### src/rtl/ps2_scancode_receiver_pkg.sv
// ---------------------------------------------------------------------------
// ps2_pkg
//   Shared definitions for the PS/2 scancode receiver slice:
//   FSM state encoding, special scancode values, frame geometry and a
//   parity helper.
// ---------------------------------------------------------------------------
package ps2_pkg;

    typedef enum logic [1:0] {
        IDLE,
        DATA,
        PARITY,
        STOP
    } ps2_state_t;

    localparam logic [7:0]  BREAK_CODE = 8'hF0;
    localparam logic [7:0]  EXT_CODE   = 8'hE0;

    // start + 8 data + parity + stop
    localparam int unsigned FRAME_LEN  = 11;
    localparam int unsigned DATA_BITS  = FRAME_LEN - 3;

    // Odd parity over the data byte plus the received parity bit.
    function automatic logic odd_parity_ok(input logic [7:0] d, input logic p);
        return ^{d, p};
    endfunction

endpackage

### src/rtl/ps2_scancode_receiver_if.sv
// ---------------------------------------------------------------------------
// ps2_scancode_receiver_if
//   Bundles the PS/2 line inputs and the decoded scancode outputs.
//   slave  : the receiver (consumes ps2_clk/ps2_data, drives results)
//   master : the line/device side and downstream consumer
//   Signals:
//     ps2_clk, ps2_data : raw asynchronous PS/2 lines
//     scancode[7:0]     : last accepted byte
//     flag              : one-cycle pulse on scancode update
//     frame_err         : one-cycle pulse on a rejected/timed-out frame
//     busy              : frame in progress
// ---------------------------------------------------------------------------
interface ps2_scancode_receiver_if;

    logic       ps2_clk;
    logic       ps2_data;
    logic [7:0] scancode;
    logic       flag;
    logic       frame_err;
    logic       busy;

    modport slave (
        input  ps2_clk,
        input  ps2_data,
        output scancode,
        output flag,
        output frame_err,
        output busy
    );

    modport master (
        output ps2_clk,
        output ps2_data,
        input  scancode,
        input  flag,
        input  frame_err,
        input  busy
    );

endinterface

### src/rtl/ps2_scancode_receiver_line_filter.sv
// ---------------------------------------------------------------------------
// ps2_line_filter
//   Synchronises ps2_clk/ps2_data into vga_clk, glitch-filters the clock
//   (new level must persist FILTER_LEN cycles) and emits sample_evt on each
//   filtered 1->0 transition, with data_s aligned to that pulse.
//   Ports:
//     vga_clk, reset   : system clock, async active-high reset
//     i_ps2_clk        : raw PS/2 clock
//     i_ps2_data       : raw PS/2 data
//     o_sample_evt     : one-cycle pulse on filtered falling edge
//     o_data_s         : synchronised data, valid with o_sample_evt
// ---------------------------------------------------------------------------
module ps2_line_filter #(
    parameter int unsigned FILTER_LEN  = 8,
    parameter int unsigned SYNC_STAGES = 2
) (
    input  logic vga_clk,
    input  logic reset,
    input  logic i_ps2_clk,
    input  logic i_ps2_data,
    output logic o_sample_evt,
    output logic o_data_s
);

    localparam int unsigned CW = (FILTER_LEN < 2) ? 1 : $clog2(FILTER_LEN);

    logic [SYNC_STAGES-1:0] r_clk_sync;
    logic [SYNC_STAGES-1:0] r_data_sync;
    logic                   r_clk_f;
    logic [CW-1:0]          r_cnt;
    logic                   r_evt;
    logic                   r_data_s;
    logic                   w_clk_s;
    logic                   w_data_s;

    assign w_clk_s  = r_clk_sync[SYNC_STAGES-1];
    assign w_data_s = r_data_sync[SYNC_STAGES-1];

    // Idle PS/2 lines are high; resetting the chains to 1 avoids a
    // spurious falling edge right after reset.
    always_ff @(posedge vga_clk or posedge reset) begin
        if (reset) begin
            r_clk_sync  <= '1;
            r_data_sync <= '1;
        end else begin
            r_clk_sync  <= {r_clk_sync[SYNC_STAGES-2:0], i_ps2_clk};
            r_data_sync <= {r_data_sync[SYNC_STAGES-2:0], i_ps2_data};
        end
    end

    // r_cnt counts consecutive cycles the synchronised clock disagrees
    // with the filtered one; the FILTER_LEN-th such cycle commits the change.
    always_ff @(posedge vga_clk or posedge reset) begin
        if (reset) begin
            r_clk_f  <= 1'b1;
            r_cnt    <= '0;
            r_evt    <= 1'b0;
            r_data_s <= 1'b1;
        end else begin
            r_evt    <= 1'b0;
            r_data_s <= w_data_s;
            if (w_clk_s != r_clk_f) begin
                if (r_cnt == CW'(FILTER_LEN - 1)) begin
                    r_clk_f <= w_clk_s;
                    r_cnt   <= '0;
                    r_evt   <= ~w_clk_s;
                end else begin
                    r_cnt <= r_cnt + 1'b1;
                end
            end else begin
                r_cnt <= '0;
            end
        end
    end

    assign o_sample_evt = r_evt;
    assign o_data_s     = r_data_s;

endmodule

### src/rtl/ps2_scancode_receiver.sv
// ---------------------------------------------------------------------------
// ps2_scancode_receiver
//   PS/2 device-to-host frame receiver. Deframes 11-bit frames, checks odd
//   parity and stop bit, enforces an inter-edge timeout and presents each
//   valid byte as a registered scancode with a one-cycle flag.
//   Ports:
//     vga_clk : system clock (25 MHz)
//     reset   : asynchronous, active-high
//     bus     : ps2_scancode_receiver_if.slave
//               (ps2_clk, ps2_data in; scancode, flag, frame_err, busy out)
//   Optional build macro: PS2_BREAK_FILTER_EN
//     When defined, an F0 byte and the byte following it produce no flag
//     (F0 itself does not update scancode; the next byte does).
// ---------------------------------------------------------------------------
module ps2_scancode_receiver
    import ps2_pkg::*;
#(
    parameter int unsigned FILTER_LEN     = 8,
    parameter int unsigned TIMEOUT_CYCLES = 5000,
    parameter int unsigned SYNC_STAGES    = 2
) (
    input  logic                    vga_clk,
    input  logic                    reset,
    ps2_scancode_receiver_if.slave  bus
);

    localparam int unsigned TW   = $clog2(TIMEOUT_CYCLES + 1);
    localparam logic [TW-1:0] TMAX = TW'(TIMEOUT_CYCLES);

    logic       w_sample_evt;
    logic       w_data_s;

    ps2_state_t r_state;
    logic [7:0] r_shift;
    logic [2:0] r_bitcnt;
    logic       r_parity;
    logic [TW-1:0] r_tcnt;
    logic [7:0] r_scancode;
    logic       r_flag;
    logic       r_err;
    logic       r_busy;
`ifdef PS2_BREAK_FILTER_EN
    logic       r_brk;
`endif

    ps2_line_filter #(
        .FILTER_LEN  (FILTER_LEN),
        .SYNC_STAGES (SYNC_STAGES)
    ) u_line_filter (
        .vga_clk      (vga_clk),
        .reset        (reset),
        .i_ps2_clk    (bus.ps2_clk),
        .i_ps2_data   (bus.ps2_data),
        .o_sample_evt (w_sample_evt),
        .o_data_s     (w_data_s)
    );

    always_ff @(posedge vga_clk or posedge reset) begin
        if (reset) begin
            r_state    <= IDLE;
            r_shift    <= '0;
            r_bitcnt   <= '0;
            r_parity   <= 1'b0;
            r_tcnt     <= '0;
            r_scancode <= '0;
            r_flag     <= 1'b0;
            r_err      <= 1'b0;
            r_busy     <= 1'b0;
`ifdef PS2_BREAK_FILTER_EN
            r_brk      <= 1'b0;
`endif
        end else begin
            r_flag <= 1'b0;
            r_err  <= 1'b0;

            // Saturating inter-edge timer, cleared in IDLE and per sample.
            if (r_state == IDLE || w_sample_evt)
                r_tcnt <= '0;
            else if (r_tcnt != TMAX)
                r_tcnt <= r_tcnt + 1'b1;

            if (w_sample_evt) begin
                case (r_state)
                    IDLE: begin
                        if (!w_data_s) begin
                            r_state  <= DATA;
                            r_busy   <= 1'b1;
                            r_bitcnt <= '0;
                            r_shift  <= '0;
                        end
                    end
                    DATA: begin
                        r_shift  <= {w_data_s, r_shift[7:1]};
                        r_bitcnt <= r_bitcnt + 1'b1;
                        if (r_bitcnt == 3'(DATA_BITS - 1))
                            r_state <= PARITY;
                    end
                    PARITY: begin
                        r_parity <= w_data_s;
                        r_state  <= STOP;
                    end
                    STOP: begin
                        r_state <= IDLE;
                        r_busy  <= 1'b0;
                        if (w_data_s && odd_parity_ok(r_shift, r_parity)) begin
`ifdef PS2_BREAK_FILTER_EN
                            if (r_shift == BREAK_CODE) begin
                                r_brk <= 1'b1;
                            end else begin
                                r_scancode <= r_shift;
                                r_flag     <= ~r_brk;
                                r_brk      <= 1'b0;
                            end
`else
                            r_scancode <= r_shift;
                            r_flag     <= 1'b1;
`endif
                        end else begin
                            r_err <= 1'b1;
`ifdef PS2_BREAK_FILTER_EN
                            r_brk <= 1'b0;
`endif
                        end
                    end
                    default: begin
                        r_state <= IDLE;
                        r_busy  <= 1'b0;
                    end
                endcase
            end else if (r_state != IDLE && r_tcnt == TMAX) begin
                r_state <= IDLE;
                r_busy  <= 1'b0;
                r_err   <= 1'b1;
`ifdef PS2_BREAK_FILTER_EN
                r_brk   <= 1'b0;
`endif
            end
        end
    end

    assign bus.scancode  = r_scancode;
    assign bus.flag      = r_flag;
    assign bus.frame_err = r_err;
    assign bus.busy      = r_busy;

endmodule

### src/flat_wrapper.sv
// flat-port wrapper written by rule: the top's interface ports become plain ports
module ps2_scancode_receiver_flat import ps2_pkg::*;
#(
    parameter int unsigned FILTER_LEN     = 8,
    parameter int unsigned TIMEOUT_CYCLES = 5000,
    parameter int unsigned SYNC_STAGES    = 2
)
  (vga_clk, reset, bus_ps2_clk, bus_ps2_data, bus_scancode, bus_flag, bus_frame_err, bus_busy);
  ps2_scancode_receiver_if bus_i ();
  input  logic vga_clk;
  input  logic reset;
  input wire logic [$bits(bus_i.ps2_clk)-1:0] bus_ps2_clk;
  input wire logic [$bits(bus_i.ps2_data)-1:0] bus_ps2_data;
  output wire logic [$bits(bus_i.scancode)-1:0] bus_scancode;
  output wire logic [$bits(bus_i.flag)-1:0] bus_flag;
  output wire logic [$bits(bus_i.frame_err)-1:0] bus_frame_err;
  output wire logic [$bits(bus_i.busy)-1:0] bus_busy;
  assign bus_i.ps2_clk = bus_ps2_clk;
  assign bus_i.ps2_data = bus_ps2_data;
  assign bus_scancode = bus_i.scancode;
  assign bus_flag = bus_i.flag;
  assign bus_frame_err = bus_i.frame_err;
  assign bus_busy = bus_i.busy;
  ps2_scancode_receiver #(.FILTER_LEN(FILTER_LEN), .TIMEOUT_CYCLES(TIMEOUT_CYCLES), .SYNC_STAGES(SYNC_STAGES)) u_core (.vga_clk(vga_clk), .reset(reset), .bus(bus_i));
endmodule
### config.mk
export PLATFORM = ihp-sg13g2
export DESIGN_NAME = ps2_scancode_receiver_flat
export DESIGN_NICKNAME = d
export VERILOG_FILES = /design/src/rtl/ps2_scancode_receiver_pkg.sv /design/src/rtl/ps2_scancode_receiver_if.sv /design/src/rtl/ps2_scancode_receiver_line_filter.sv /design/src/rtl/ps2_scancode_receiver.sv /design/src/flat_wrapper.sv
export SDC_FILE = /design/constraint.sdc
export NUM_CORES = 1
export LEC_CHECK = 0
export ABC_AREA = 1
export BUFFER_PORTS_ARGS = -buffer_cell sg13g2_buf_4
export CAP_MARGIN = 40
export CORE_UTILIZATION = 30
export CTS_CLUSTER_DIAMETER = 150
export DETAILED_ROUTE_END_ITERATION = 16
export SLEW_MARGIN = 20
export SYNTH_ARGS = -nofsm -noshare
export SYNTH_HDL_FRONTEND = slang
export SYNTH_SLANG_ARGS = --single-unit
### constraint.sdc
create_clock -name vga_clk -period 2.6 [get_ports vga_clk]
set_input_delay 0.39 -clock vga_clk [delete_from_list [all_inputs] [get_ports vga_clk]]
set_output_delay 0.39 -clock vga_clk [all_outputs]
set_load 0.02 [all_outputs]
After elaboration in Yosys (flattened, before gate mapping)
Cells that the tools add are included.
{"block": "op_classes", "add_sub_neg": 3, "eq_ne": 12, "mux": 26, "bitwise_logic": 1, "n_reduce_logical": 15}
{"op": "$mux W13", "count": 2}
{"op": "$pmux W8 S2", "count": 1}
{"op": "$add A13 B1 Y13 const B", "count": 1}
{"op": "$eq A13 B13 Y1 const B", "count": 1}
{"op": "$ne A13 B13 Y1 const B", "count": 1}
{"op": "$mux W1", "count": 12}
{"op": "$reduce_and A3 Y1", "count": 4}
{"op": "$mux W3", "count": 3}
{"op": "$reduce_xor A9 Y1", "count": 1}
{"op": "$mux W2", "count": 4}
{"op": "$mux W8", "count": 1}
{"op": "$pmux W2 S4", "count": 1}
{"op": "$reduce_bool A2 Y1", "count": 4}
{"op": "$add A3 B1 Y3 const B", "count": 2}
{"op": "$eq A3 B3 Y1 const B", "count": 2}
{"op": "$pmux W3 S2", "count": 1}
{"op": "$eq A2 B2 Y1 const B", "count": 2}
{"op": "$reduce_and A2 Y1", "count": 2}
{"op": "$ne A3 B1 Y1 const B", "count": 1}
{"op": "$ne A3 B2 Y1 const B", "count": 1}
{"op": "$ne A3 B3 Y1 const B", "count": 1}
{"op": "$eq A2 B1 Y1 const B", "count": 1}
{"op": "$logic_and A1 B1 Y1", "count": 2}
{"op": "$logic_not A2 Y1", "count": 1}
{"op": "5 further kinds", "count": 5}
{"block": "totals", "regBits": 48, "input_bits": 4, "out_inout_bits": 11}

Logic depth before layout (Yosys ltp)
Gate-level depths: netlist of the first run.
{"block": "logic_depth", "ltp_word": 5, "mapped_depth": 11, "mapped_depth_nobuf": 10}

By module
From an unflattened synthesis of the first run, not the netlist that was laid out.
{"block": "hier_totals", "cells_unflattened": 229, "area_unflattened_um2": 3864.6}
{"module": "ps2_scancode_receiver", "n_inst": 1, "cells_per_inst": 200, "area_per_inst_um2": 3222.3}
{"module": "ps2_line_filter", "n_inst": 1, "cells_per_inst": 29, "area_per_inst_um2": 642.3}

Worst setup path after synthesis of the first run
No wires, ideal clock.
{"block": "synth_path", "kind": "register to register", "start": "register u_core.r_shift[4]", "end": "register u_core.r_scancode[0], in the netlist u_core.bus.scancode[0]", "arrival_ps": 917, "slack_ps": 1564, "path_stages_with_launch": 12, "cell_sequence": "dfrbpq_1 -> xor2_1 -> nand2_1 -> nand2_1 -> nand2b_1 -> nand2_1 -> nand2_1 -> nand2_2 -> nand3_1 -> buf_2 -> nand2_1 -> nand2_1"}
{"block": "synth_via", "elab_chain_len": 3}
{"element": "start: declaration", "line": "ps2_scancode_receiver.sv:34", "text": "logic [7:0] r_shift;"}
{"element": "start signal: assignment", "line": "ps2_scancode_receiver.sv:93", "text": "r_shift <= {w_data_s, r_shift[7:1]};"}
{"element": "$reduce_xor A9 Y1", "line": "ps2_scancode_receiver_pkg.sv:25", "text": "return ^{d, p};"}
{"element": "$logic_and A1 B1 Y1", "line": "ps2_scancode_receiver.sv:105", "text": "if (w_data_s && odd_parity_ok(r_shift, r_parity)) begin"}
{"element": "$reduce_and A3 Y1 (no line)"}
{"element": "end signal: assignment", "line": "ps2_scancode_receiver.sv:115", "text": "r_scancode <= r_shift;"}
{"element": "end: declaration", "line": "ps2_scancode_receiver.sv:38", "text": "logic [7:0] r_scancode;"}
No other way between the ends.
A chain may end at the register's enable or synchronous reset.

Worst setup path after layout of the first run
{"block": "layout_path", "start": "register u_core.r_shift[6]", "end": "register u_core.r_scancode[4], in the netlist u_core.bus.scancode[4]"}
Same word-level chain as after synthesis.

==> impl_results.md, run 1 <==
* HP Start: u_core.u_line_filter.r_clk_sync[0]$_DFF_PP1_
* TritonRoute pass-1 iters at 4
* Synth Area per Inst at between 15 and 20 um^2
* I/O pins at 15
* Initial Util at between 30% and 40%
* Synth top area cells: dfrbpq_1 61%, nand2_1 9.5%, inv_1 4.4%
* Most instantiated cells after synthesis: 50 x nand2_1, 48 x dfrbpq_1, 31 x inv_1
* FILL cells at approximately 810
* Fmax at around 810 MHz
* Synth Warn # at 1
* Total track usage at approximately 3.7%
* Critical Path Start Type: flip-flop
* Rel. slew slack at slightly above 90%
* Iteration-0 DRC Markers at 87
* VDD IR max at 1960 uV
* Post-route clock period utilization at between 40% and 50%
* Final Setup Violations at 0
* WP buf/inv at 1
* Non-Filler Instances at between 200 and 300
* Max-fanout violation count at 0
* Hold Path Depth at 0
* Post-synthesis instance area at 3830 um^2
* PwrDens at between 300 and 400 nW/um^2
* Core Region at ~12000 um^2
* Outcome: finished, final reports clean
* Detailed-route via count at 1526
* CTS sink cnt at 48
* RSZ-0062 raised after global routing: no
* #FFs+latches synth at 48
* Root buffer cell: buf_4
* Congestion Overflow GR at 0
* Reg2reg end: u_core.bus.scancode[4]$_DFFE_PP0P_
* Synth area leader: dfrbpq_1
* RR Startpoint: u_core.r_shift[6]$_DFFE_PP0P_
* Final WL at between 5 and 6 mm
* Chip Width at 148 um
* CTS HTree Levels at 3
* Post-CTS Setup Bufs at 0
* Top cell type's share of synthesized area at between 60 and 70%
* # rows at 29
* Post-synth cell types at 22
* Design Area, Final at 4240 um^2
* Crit-path cells: xor2_1 > nand2_1 > nand2_1 > nand2b_1 > nand2_1 > nand2_1 > nand2_2 > nand3_1 > buf_1 > nand2_1 > nand2_1
* CTS tree: built
* Worst Setup End Kind: flip-flop
* First-pass GRT wire length at between 9 and 10 mm
* Pwr Total at approximately 1.4 mW
* Placed insts at 252
* # DRC at 0
* Worst Setup Path Type: reg -> reg
* Setup TNS at 0 ps
* Nets at 267
* Final hold viol count at 0
* Vias per inst at 5.85
* WL/cell at roughly 21 um
* Clock Path Buffers at 2
* Worst Skew at between 3 and 4 ps
* Post-CTS Resized at 0
* Final antenna-violating net count at 0
* Reg2Reg Depth at 11
* Share of layout cells above drive strength 1 at approximately an eighth
* DIE HEIGHT at 148 um
* Max incr delay on CP at about 270 ps
* Hold Crit Class: reg -> reg
* Placer Congestion at about 0.46
* Hpwl dp at 4.06 mm
* Worst-margin pin slew at ~230 ps
* I/O Buffers at 14
* Crit-path slowest cell: dfrbpq_1
* Ant. Diodes at 0
* Max-Cap Viols at 0
* Vias in the first global route at 1619
* Full die area at 21900 um^2
* N_taps at 0
* Largest net degree at the start of global routing at 9
* Synth-to-layout area growth at 10.6%
* Critical path's top delay family: simple AND/OR/NAND/NOR gates
* Worst Path Arrival at between 1000 and 1500 ps
* Sequential fraction of the synthesis area at between 60% and 70%
* Worst-path clk slew at roughly 40 ps
* FF-to-FF setup slack at roughly 1400 ps
* Clock buffer count from CTS at 9
* CTS Hold Buffers Added at 0
* Clock latency on the worst-skew pair at 230 ps
* Fin crit period at roughly 1200 ps
* Count leader, synth: nand2_1
* Main synth FF type: dfrbpq_1
* Initial antenna violation count at 0
* Area after DPL at ~4100 um^2
* Slew Limit Fails at 0
* Lkg Pwr at ~520 nW
* Top cell by count, worst path: nand2_1
* Crit Path Max Fanout at 8
* Hold endpoint: u_core.u_line_filter.r_clk_sync[1]$_DFF_PP1_
* Syn nets at around 230
* Worst path required time at between 2000 and 3000 ps
* Post-Syn Instances at 228
worst max path at each step:
stage                                  start                                  to  slack (ps)  depth (start not counted)
3_3_place_gp                           reset  u_core.bus.scancode[7]$_DFFE_PP0P_        1230                          5
4_1_cts        u_core.r_shift[6]$_DFFE_PP0P_  u_core.bus.scancode[4]$_DFFE_PP0P_        1360                         11
5_1_grt        u_core.r_shift[6]$_DFFE_PP0P_  u_core.bus.scancode[4]$_DFFE_PP0P_        1230                         11
3_5_place_dp                           reset           u_core.bus.flag$_DFF_PP0_        1180                          5
2_1_floorplan                          reset         u_core.bus.busy$_DFFE_PP0P_        1160                          1
6_report       u_core.r_shift[6]$_DFFE_PP0P_  u_core.bus.scancode[4]$_DFFE_PP0P_        1360                         11
metrics by stage:
stage,hold WS (ps),util [%],worst slack (ps)
floorplan,184,-,1160
CTS,198,34.4,1360
detailed placement,186,33.4,1180
global route,203,34.4,1230
finish,196,34.4,1360
global placement,186,33.4,1230
report_power, final:
| group | internal (mW) | switching [mW] |
|---|---|---|
| combinational | 0.0268 | 0.0503 |
| clock | 0.127 | 0.150 |
| sequential | 1.05 | 0.0154 |
metal layers:
layer   track usage, %  wire length (um)
Metal3            6.13              2460
Metal2            8.99              2860
Metal5               0                 0
Metal4               0                66
layout make-up:
type                            instances  area (um^2)  area share, %
Sequential cell                        48         2350           55.5
Inverter                               31          169           3.98
Multi-Input combinational cell        147         1300           30.6
Timing Repair Buffer                   26          290           6.85
Clock buffer                            9          131           3.08
cells in the final DEF, fill, tap and decap left out, drive strengths merged:
cell type	n
o21ai	13
and2	1
nor4	1
nor3	16
nor2	23
nand3	10
inv	31
buf	35
nand4	8
a22oi	1
a21oi	6
dfrbpq	48
xor2	2
nand2	54
xnor2	7
nor2b	3
nand2b	2
cell families after synthesis:
| kind of cell | share of synthesized area (%) |
|---|---|
| flip-flops | 61.3 |
| buffers and inverters | 4.83 |
| XOR/XNOR | 3.41 |
| AND/OR/NAND/NOR | 25.7 |
| AO/OA/AOI/OAI | 4.78 |
sequential cells by signal, summed over array words and instances, names as in the netlist:
register and flops:
u_core.r_state 2, u_core.r_tcnt 13, u_core.bus.frame_err 1, u_core.bus.scancode 8, u_core.r_parity 1, u_core.r_bitcnt 3
u_core.bus.flag 1, u_core.u_line_filter.r_clk_sync 2, u_core.bus.busy 1, u_core.u_line_filter.r_data_sync 2, u_core.u_line_filter.o_sample_evt 1, u_core.u_line_filter.r_clk_f 1
u_core.u_line_filter.o_data_s 1, u_core.r_shift 8, u_core.u_line_filter.r_cnt 3
(Power assumes the default switching activity.)
==> run 2, diff against run 1 <==
ABC_AREA = 0   (was 1)
clock period = 1.1 ns   (was 2.6 ns; I/O delays follow)
==> impl_results.md, run 2 <==
* Total track usage at under 10%
* Metal2 Routed Length at roughly 2.8 mm
* Worst Path Arrival at roughly 1200 ps
* Crit Path Max Fanout at 3
* Ant. Diodes at 0
* Slew Limit Fails at 0
* Synth Area per Inst at roughly 20 um^2
* Post-synthesis instance area at 3800 um^2
* Max-fanout violation count at 0
* VDD IR max at around 9800 uV
* Top cell type's share of synthesized area at about three fifths
* DIE HEIGHT at around 150 um
* Share of layout cells above drive strength 1 at between 10% and 20%
* Vias in the first global route at 1487
* Hpwl dp at 3.81 mm
* Most instantiated cells after synthesis: 48 x dfrbpq_1, 19 x inv_1, 19 x nor2_1
* Metal3 wire length at approximately 2.3 mm
* Clock Path Buffers at 2
* Chip Width at roughly 150 um
* Metal4 Routed Length at 71 um
* Initial antenna violation count at 0
* CTS sink cnt at between 40 and 50
* Clock latency on the worst-skew pair at about 230 ps
* Rel. slew slack at around nine tenths
* Setup ws final at 18.8 ps
* Largest net degree at the start of global routing at 9
* # rows at 29
* Metal2 Usage GRT at under 10%
* Pwr Total at around 3.4 mW
* RR Startpoint: u_core.r_shift[6]$_DFFE_PP0P_
* Fin crit period at between 1000 and 1500 ps
* Worst path required time at approximately 1200 ps
* Worst Setup End Kind: flip-flop
* PwrDens at roughly 760 nW/um^2
* WL/cell at between 20 and 25 um
* Outcome: finished, final reports clean
* Worst-margin pin slew at between 200 and 250 ps
* Commonest non-fill, non-tap cell in the layout: dfrbpq_1
* #FFs+latches synth at 48
* Worst Setup Path Type: reg -> reg
* Max reg flops at 13
* Synth-to-layout area growth at 16.8%
* Synth area leader: dfrbpq_1
* Synth Warn # at 1
* First-pass GRT wire length at 8.56 mm
* Core Region at roughly 12000 um^2
* HP Start: bus_ps2_clk
* Metal3 GRT Util at just under 6%
* Worst-path clk slew at around 40 ps
* FILL cells at between 700 and 800
* Top cell by count, worst path: xnor2_1
* Worst Skew at 4.87 ps
* Sequential fraction of the synthesis area at 61.8%
* Final hold viol count at 0
* Post-Syn Instances at around 190
* Fmax at a little over 900 MHz
* Max-Cap Viols at 0
* Post-synth cell types at 25
* N_taps at 0
* Crit path launch: u_core.r_shift[6]$_DFFE_PP0P_
* Main synth FF type: dfrbpq_1
* Hold Crit Class: in -> reg
* Congestion Overflow GR at 0
* I/O pins at 15
* Synth top area cells: dfrbpq_1 62%, mux2_1 5.2%, xnor2_1 5.0%
* Max incr delay on CP at 230 ps
* Clock buffer count from CTS at 9
* Critical Path Start Type: flip-flop
* Most Crowded Layer GR: Metal2
* Iteration-0 DRC Markers at approximately 70
* CTS HTree Levels at 3
* Final antenna-violating net count at 0
* CTS Hold Buffers Added at 0
* Lkg Pwr at just over 500 nW
* I/O Buffers at 14
* Full die area at approximately 22000 um^2
* Most frequent cells in the layout: 44 x dfrbpq_1, 29 x buf_1, 25 x buf_4
* Setup Slack @ Placement at -3.39 ps
* Largest reg by FF count: u_core.r_tcnt
* TritonRoute pass-1 iters at 4
* Syn nets at between 150 and 200
* # DRC at 0
* Setup TNS at 0 ps
* Vias per inst at a little under 6
* CTS tree: built
* Post-route clock period utilization at ~98%
* RSZ-0062 raised after global routing: yes
* Placer Congestion at between 0.4 and 0.5
* Crit-path cells: xnor2_1 > xnor2_1 > xnor2_1 > mux2_2 > buf_8 > mux2_1
* Count leader, synth: dfrbpq_1
* Nets at roughly 250
* Root buffer cell: buf_4
* GR Util Metal4 at 0%
* Crit-path slowest cell: mux2_2
* Final Setup Violations at 0
* Initial Util at a little under a third
* Final WL at 5.11 mm
* Min Hold Slack at roughly 53 ps
* Detailed-route via count at between 1000 and 1500
run 2: cell types whose count changed after synthesis, moves of 3 or more:
cell     previous run  this run
nand2_1            50        12
inv_1              31        19
mux2_1              0        11
nor3_1             14         5
a22oi_1             1         9
xor2_1              2        10
xnor2_1             7        13
nand4_1             8         3
a21oi_1             6         2
nand2_2             4         0
nand3_1            10         6
nor2_1             22        19
run 2: per-layer routing:
metal   part of all wire [%]  up-vias
Metal1                     -      774
Metal2                    54      614
Metal3                    44       13
Metal4                   1.4        0
Metal5                     0        -
run 2: logic make-up (layout without fill, tap and decap cells):
family	after synthesis	in the layout	share of synthesized area [%]
and+or+nand+nor	58	58	13.3
DFF	48	48	61.8
buffers and inverters	25	80	4.82
AOI/OAI and AO/OA	23	23	6.05
xor gates and xnor gates	23	23	8.78
muxes	11	11	5.25
run 2: critical path: cells and delay by family (launching register included):
kind                      cells  cell delay, ps
buffers and inverters         1              90
xor gates and xnor gates      3             340
muxes                         2             360
DFF                           1             190
run 2: layout make-up:
type / count / area, um^2 / area share (%)
Timing Repair Buffer: 52 / 564 / 12.7
Inverter: 19 / 105 / 2.37
Clock buffer: 9 / 131 / 2.94
Multi-Input combinational cell: 115 / 1280 / 28.9
Sequential cell: 48 / 2360 / 53.1
run 2: timing repair:
item	4_1_cts	5_1_grt
pin swaps	1	6
gates resized for setup	1	9
setup endpoints to repair	3	20
cloned	0	0
setup buffers	0	3
run 2: path summary, 6_finish.rpt:
path / endpoint / slack [ps] / cells after the start
hold reg to reg: u_core.u_line_filter.o_data_s$_DFF_PP1_ / 200 / 0
setup / recovery: u_core.bus.scancode[5]$_DFFE_PP0P_ / 20 / 6
setup reg to reg: u_core.bus.scancode[5]$_DFFE_PP0P_ / 20 / 6
hold / removal: u_core.u_line_filter.r_clk_sync[0]$_DFF_PP1_ / 50 / 2
min in group asynchronous: u_core.r_state[0]$_DFFE_PP0P_ / 190 / 2
max in group asynchronous: u_core.u_line_filter.r_clk_sync[1]$_DFF_PP1_ / 580 / 4
run 2: stage by stage:
stage / cell area (um^2) / instances / util, %
floorplan: 3800 / 188 / -
global placement: 4240 / 231 / 34.5
detailed placement: 4240 / 231 / 34.5
CTS: 4370 / 240 / 35.5
global route: 4440 / 243 / 36.1
finish: 4440 / 243 / 36.1
run 2: where the power goes:
group / switching [mW] / internal (mW)
combinational: 0.108 / 0.0858
clock: 0.352 / 0.301
sequential: 0.0421 / 2.47
total: 0.501 / 2.86
==> run 3, diff against run 2 <==
CORE_MARGIN = 20   (was unset)
==> impl_results.md, run 3 (synthesized netlist as in run 2, its figures left out) <==
* Vias per inst at 5.71
* Synth-to-layout area growth at 16.2%
* Max-Cap Viols at 0
* Vias in the first global route at 1489
* # DRC at 0
* Congestion Overflow GR at 0
* Non-Filler Instances at around 250
* Full die area at about 23000 um^2
* Clock buffer count from CTS at 9
* Outcome: finished, final reports clean
* PwrDens at approximately 760 nW/um^2
* TritonRoute pass-1 iters at 4
* CTS tree: built
* Final WL at around 5.2 mm
* Largest reg by FF count: u_core.r_tcnt
* CTS Hold Buffers Added at 0
* Most frequent cells in the layout: 45 x dfrbpq_1, 36 x buf_1, 24 x buf_4
* Area after DPL at approximately 4200 um^2
* Hold Crit Class: in -> reg
* WL/cell at ~21 um
* Share of layout cells above drive strength 1 at 14.9%
* VDD IR max at between 5000 and 6000 uV
* Final Setup Violations at 0
* Clock latency on the worst-skew pair at approximately 230 ps
* Sequential fraction of design power at about three quarters
* Nets at 255
* Worst Path Arrival at 1210 ps
* Ant. Diodes at 0
* Detailed-route via count at approximately 1400
* Clock Path Buffers at 2
* N_taps at 0
* Critical Path Start Type: flip-flop
* Fmax at a little over 900 MHz
* Placer Congestion at between 0.4 and 0.5
* Placed insts at 234
* Final antenna-violating net count at 0
* Top cell by count, worst path: xnor2_1
* Rel. slew slack at 91.4%
* Core Region at between 10000 and 15000 um^2
* Commonest non-fill, non-tap cell in the layout: dfrbpq_1
* Final hold viol count at 0
* Initial antenna violation count at 0
* Crit-path cells: xnor2_1 > xnor2_1 > xnor2_1 > mux2_1 > buf_2 > mux2_1
* Clk pwr share at between 10% and 20%
* I/O pins at 15
* RSZ-0062 raised after global routing: yes
* Int Power at between 2 and 3 mW
* Root buffer cell: buf_4
* Total track usage at ~3.3%
* Max-fanout violation count at 0
* Worst path required time at around 1200 ps
* Sw frac at approximately 15%
* Worst-margin pin slew at roughly 220 ps
* First-pass GRT wire length at a little under 9 mm
* Max incr delay on CP at 210 ps
* Combinational Power Share at 5.6%
* Iteration-0 DRC Markers at slightly below 60
* Worst Skew at a little over 4 ps
* Worst Setup Path Type: reg -> reg
* Largest net degree at the start of global routing at 9
* Slew Limit Fails at 0
* I/O Buffers at 14
* Worst Setup End Kind: flip-flop
* Chip Width at approximately 150 um
* Hpwl dp at approximately 3.9 mm
* Initial Util at roughly 31%
* Design Area, Final at about 4400 um^2
* CTS sink cnt at 48
* Switching power at ~0.5 mW
* Post-route clock period utilization at 99.1%
* Setup TNS at 0 ps
* Worst-path clk slew at around 40 ps
* Crit-path slowest cell: mux2_1
* Crit Path Max Fanout at 3
* CTS HTree Levels at 3
* Min Hold Slack at around 50 ps
* Max reg flops at 13
* FILL cells at 786
* # rows at 29
* DIE HEIGHT at ~150 um
* Lkg Pwr at around 510 nW
* Fin crit period at 1090 ps
[run 3: path summary, 6_finish.rpt]
check                                                              from                                            end  slack [ps]  cells after the start
max                                       u_core.r_shift[6]$_DFFE_PP0P_             u_core.bus.scancode[7]$_DFFE_PP0P_          10                      6
min                                                        bus_ps2_data  u_core.u_line_filter.r_data_sync[0]$_DFF_PP1_          50                      2
max reg2reg                               u_core.r_shift[6]$_DFFE_PP0P_             u_core.bus.scancode[7]$_DFFE_PP0P_          10                      6
min reg2reg                u_core.u_line_filter.r_clk_sync[0]$_DFF_PP1_   u_core.u_line_filter.r_clk_sync[1]$_DFF_PP1_         200                      0
max in group asynchronous                                         reset                  u_core.r_shift[1]$_DFFE_PP0P_         590                      4
min in group asynchronous                                         reset                    u_core.r_parity$_DFFE_PP0P_         260                      3
[run 3: final cells by class]
type	instances	area (um^2)	area share, %
Clock buffer	9	131	2.96
Inverter	19	105	2.38
Multi-Input combinational cell	115	1270	28.7
Sequential cell	48	2360	53.3
Timing Repair Buffer	58	557	12.6
[run 3: worst max-delay path: cells and delay by family, from the launching register on]
kind      cells  cell delay, ps
flops         1             200
xor+xnor      3             340
mux           2             340
buf+inv       1             100
[run 3: power by group through the flow]
| stage | Sequential [mW] | Combinational, mW | Clock, mW |
|---|---|---|---|
| after detailed placement | 2.54 | 0.190 | 0 |
| after CTS | 2.51 | 0.190 | 0.688 |
| after global routing | 2.51 | 0.209 | 0.747 |
| after floorplan | 2.54 | 0.119 | 0 |
| final | 2.51 | 0.187 | 0.659 |
| after global placement | 2.54 | 0.185 | 0 |
[run 3: stage by stage]
step	setup slack (ps)	power [mW]	utilization (%)
after global routing	-59.5	3.47	35.9
after detailed placement	-12.9	2.73	34.4
final	9.93	3.35	35.9
after floorplan	5.96	2.66	-
after CTS	5.63	3.39	35.5
after global placement	13.8	2.72	34.4
[run 3: routing by layer]
layer   vias to the layer above  routed length [um]  track usage (%)
Metal3                       12                2350             5.30
Metal5                        -                   0                0
Metal2                      621                2750             8.26
Metal4                        0                  64                0
Metal1                      788                   -                -
[run 3: timing repair]
action	4_1_cts	5_1_grt
setup buffers	0	6
setup endpoints to repair	3	20
pin swaps	0	6
resized for setup	1	4
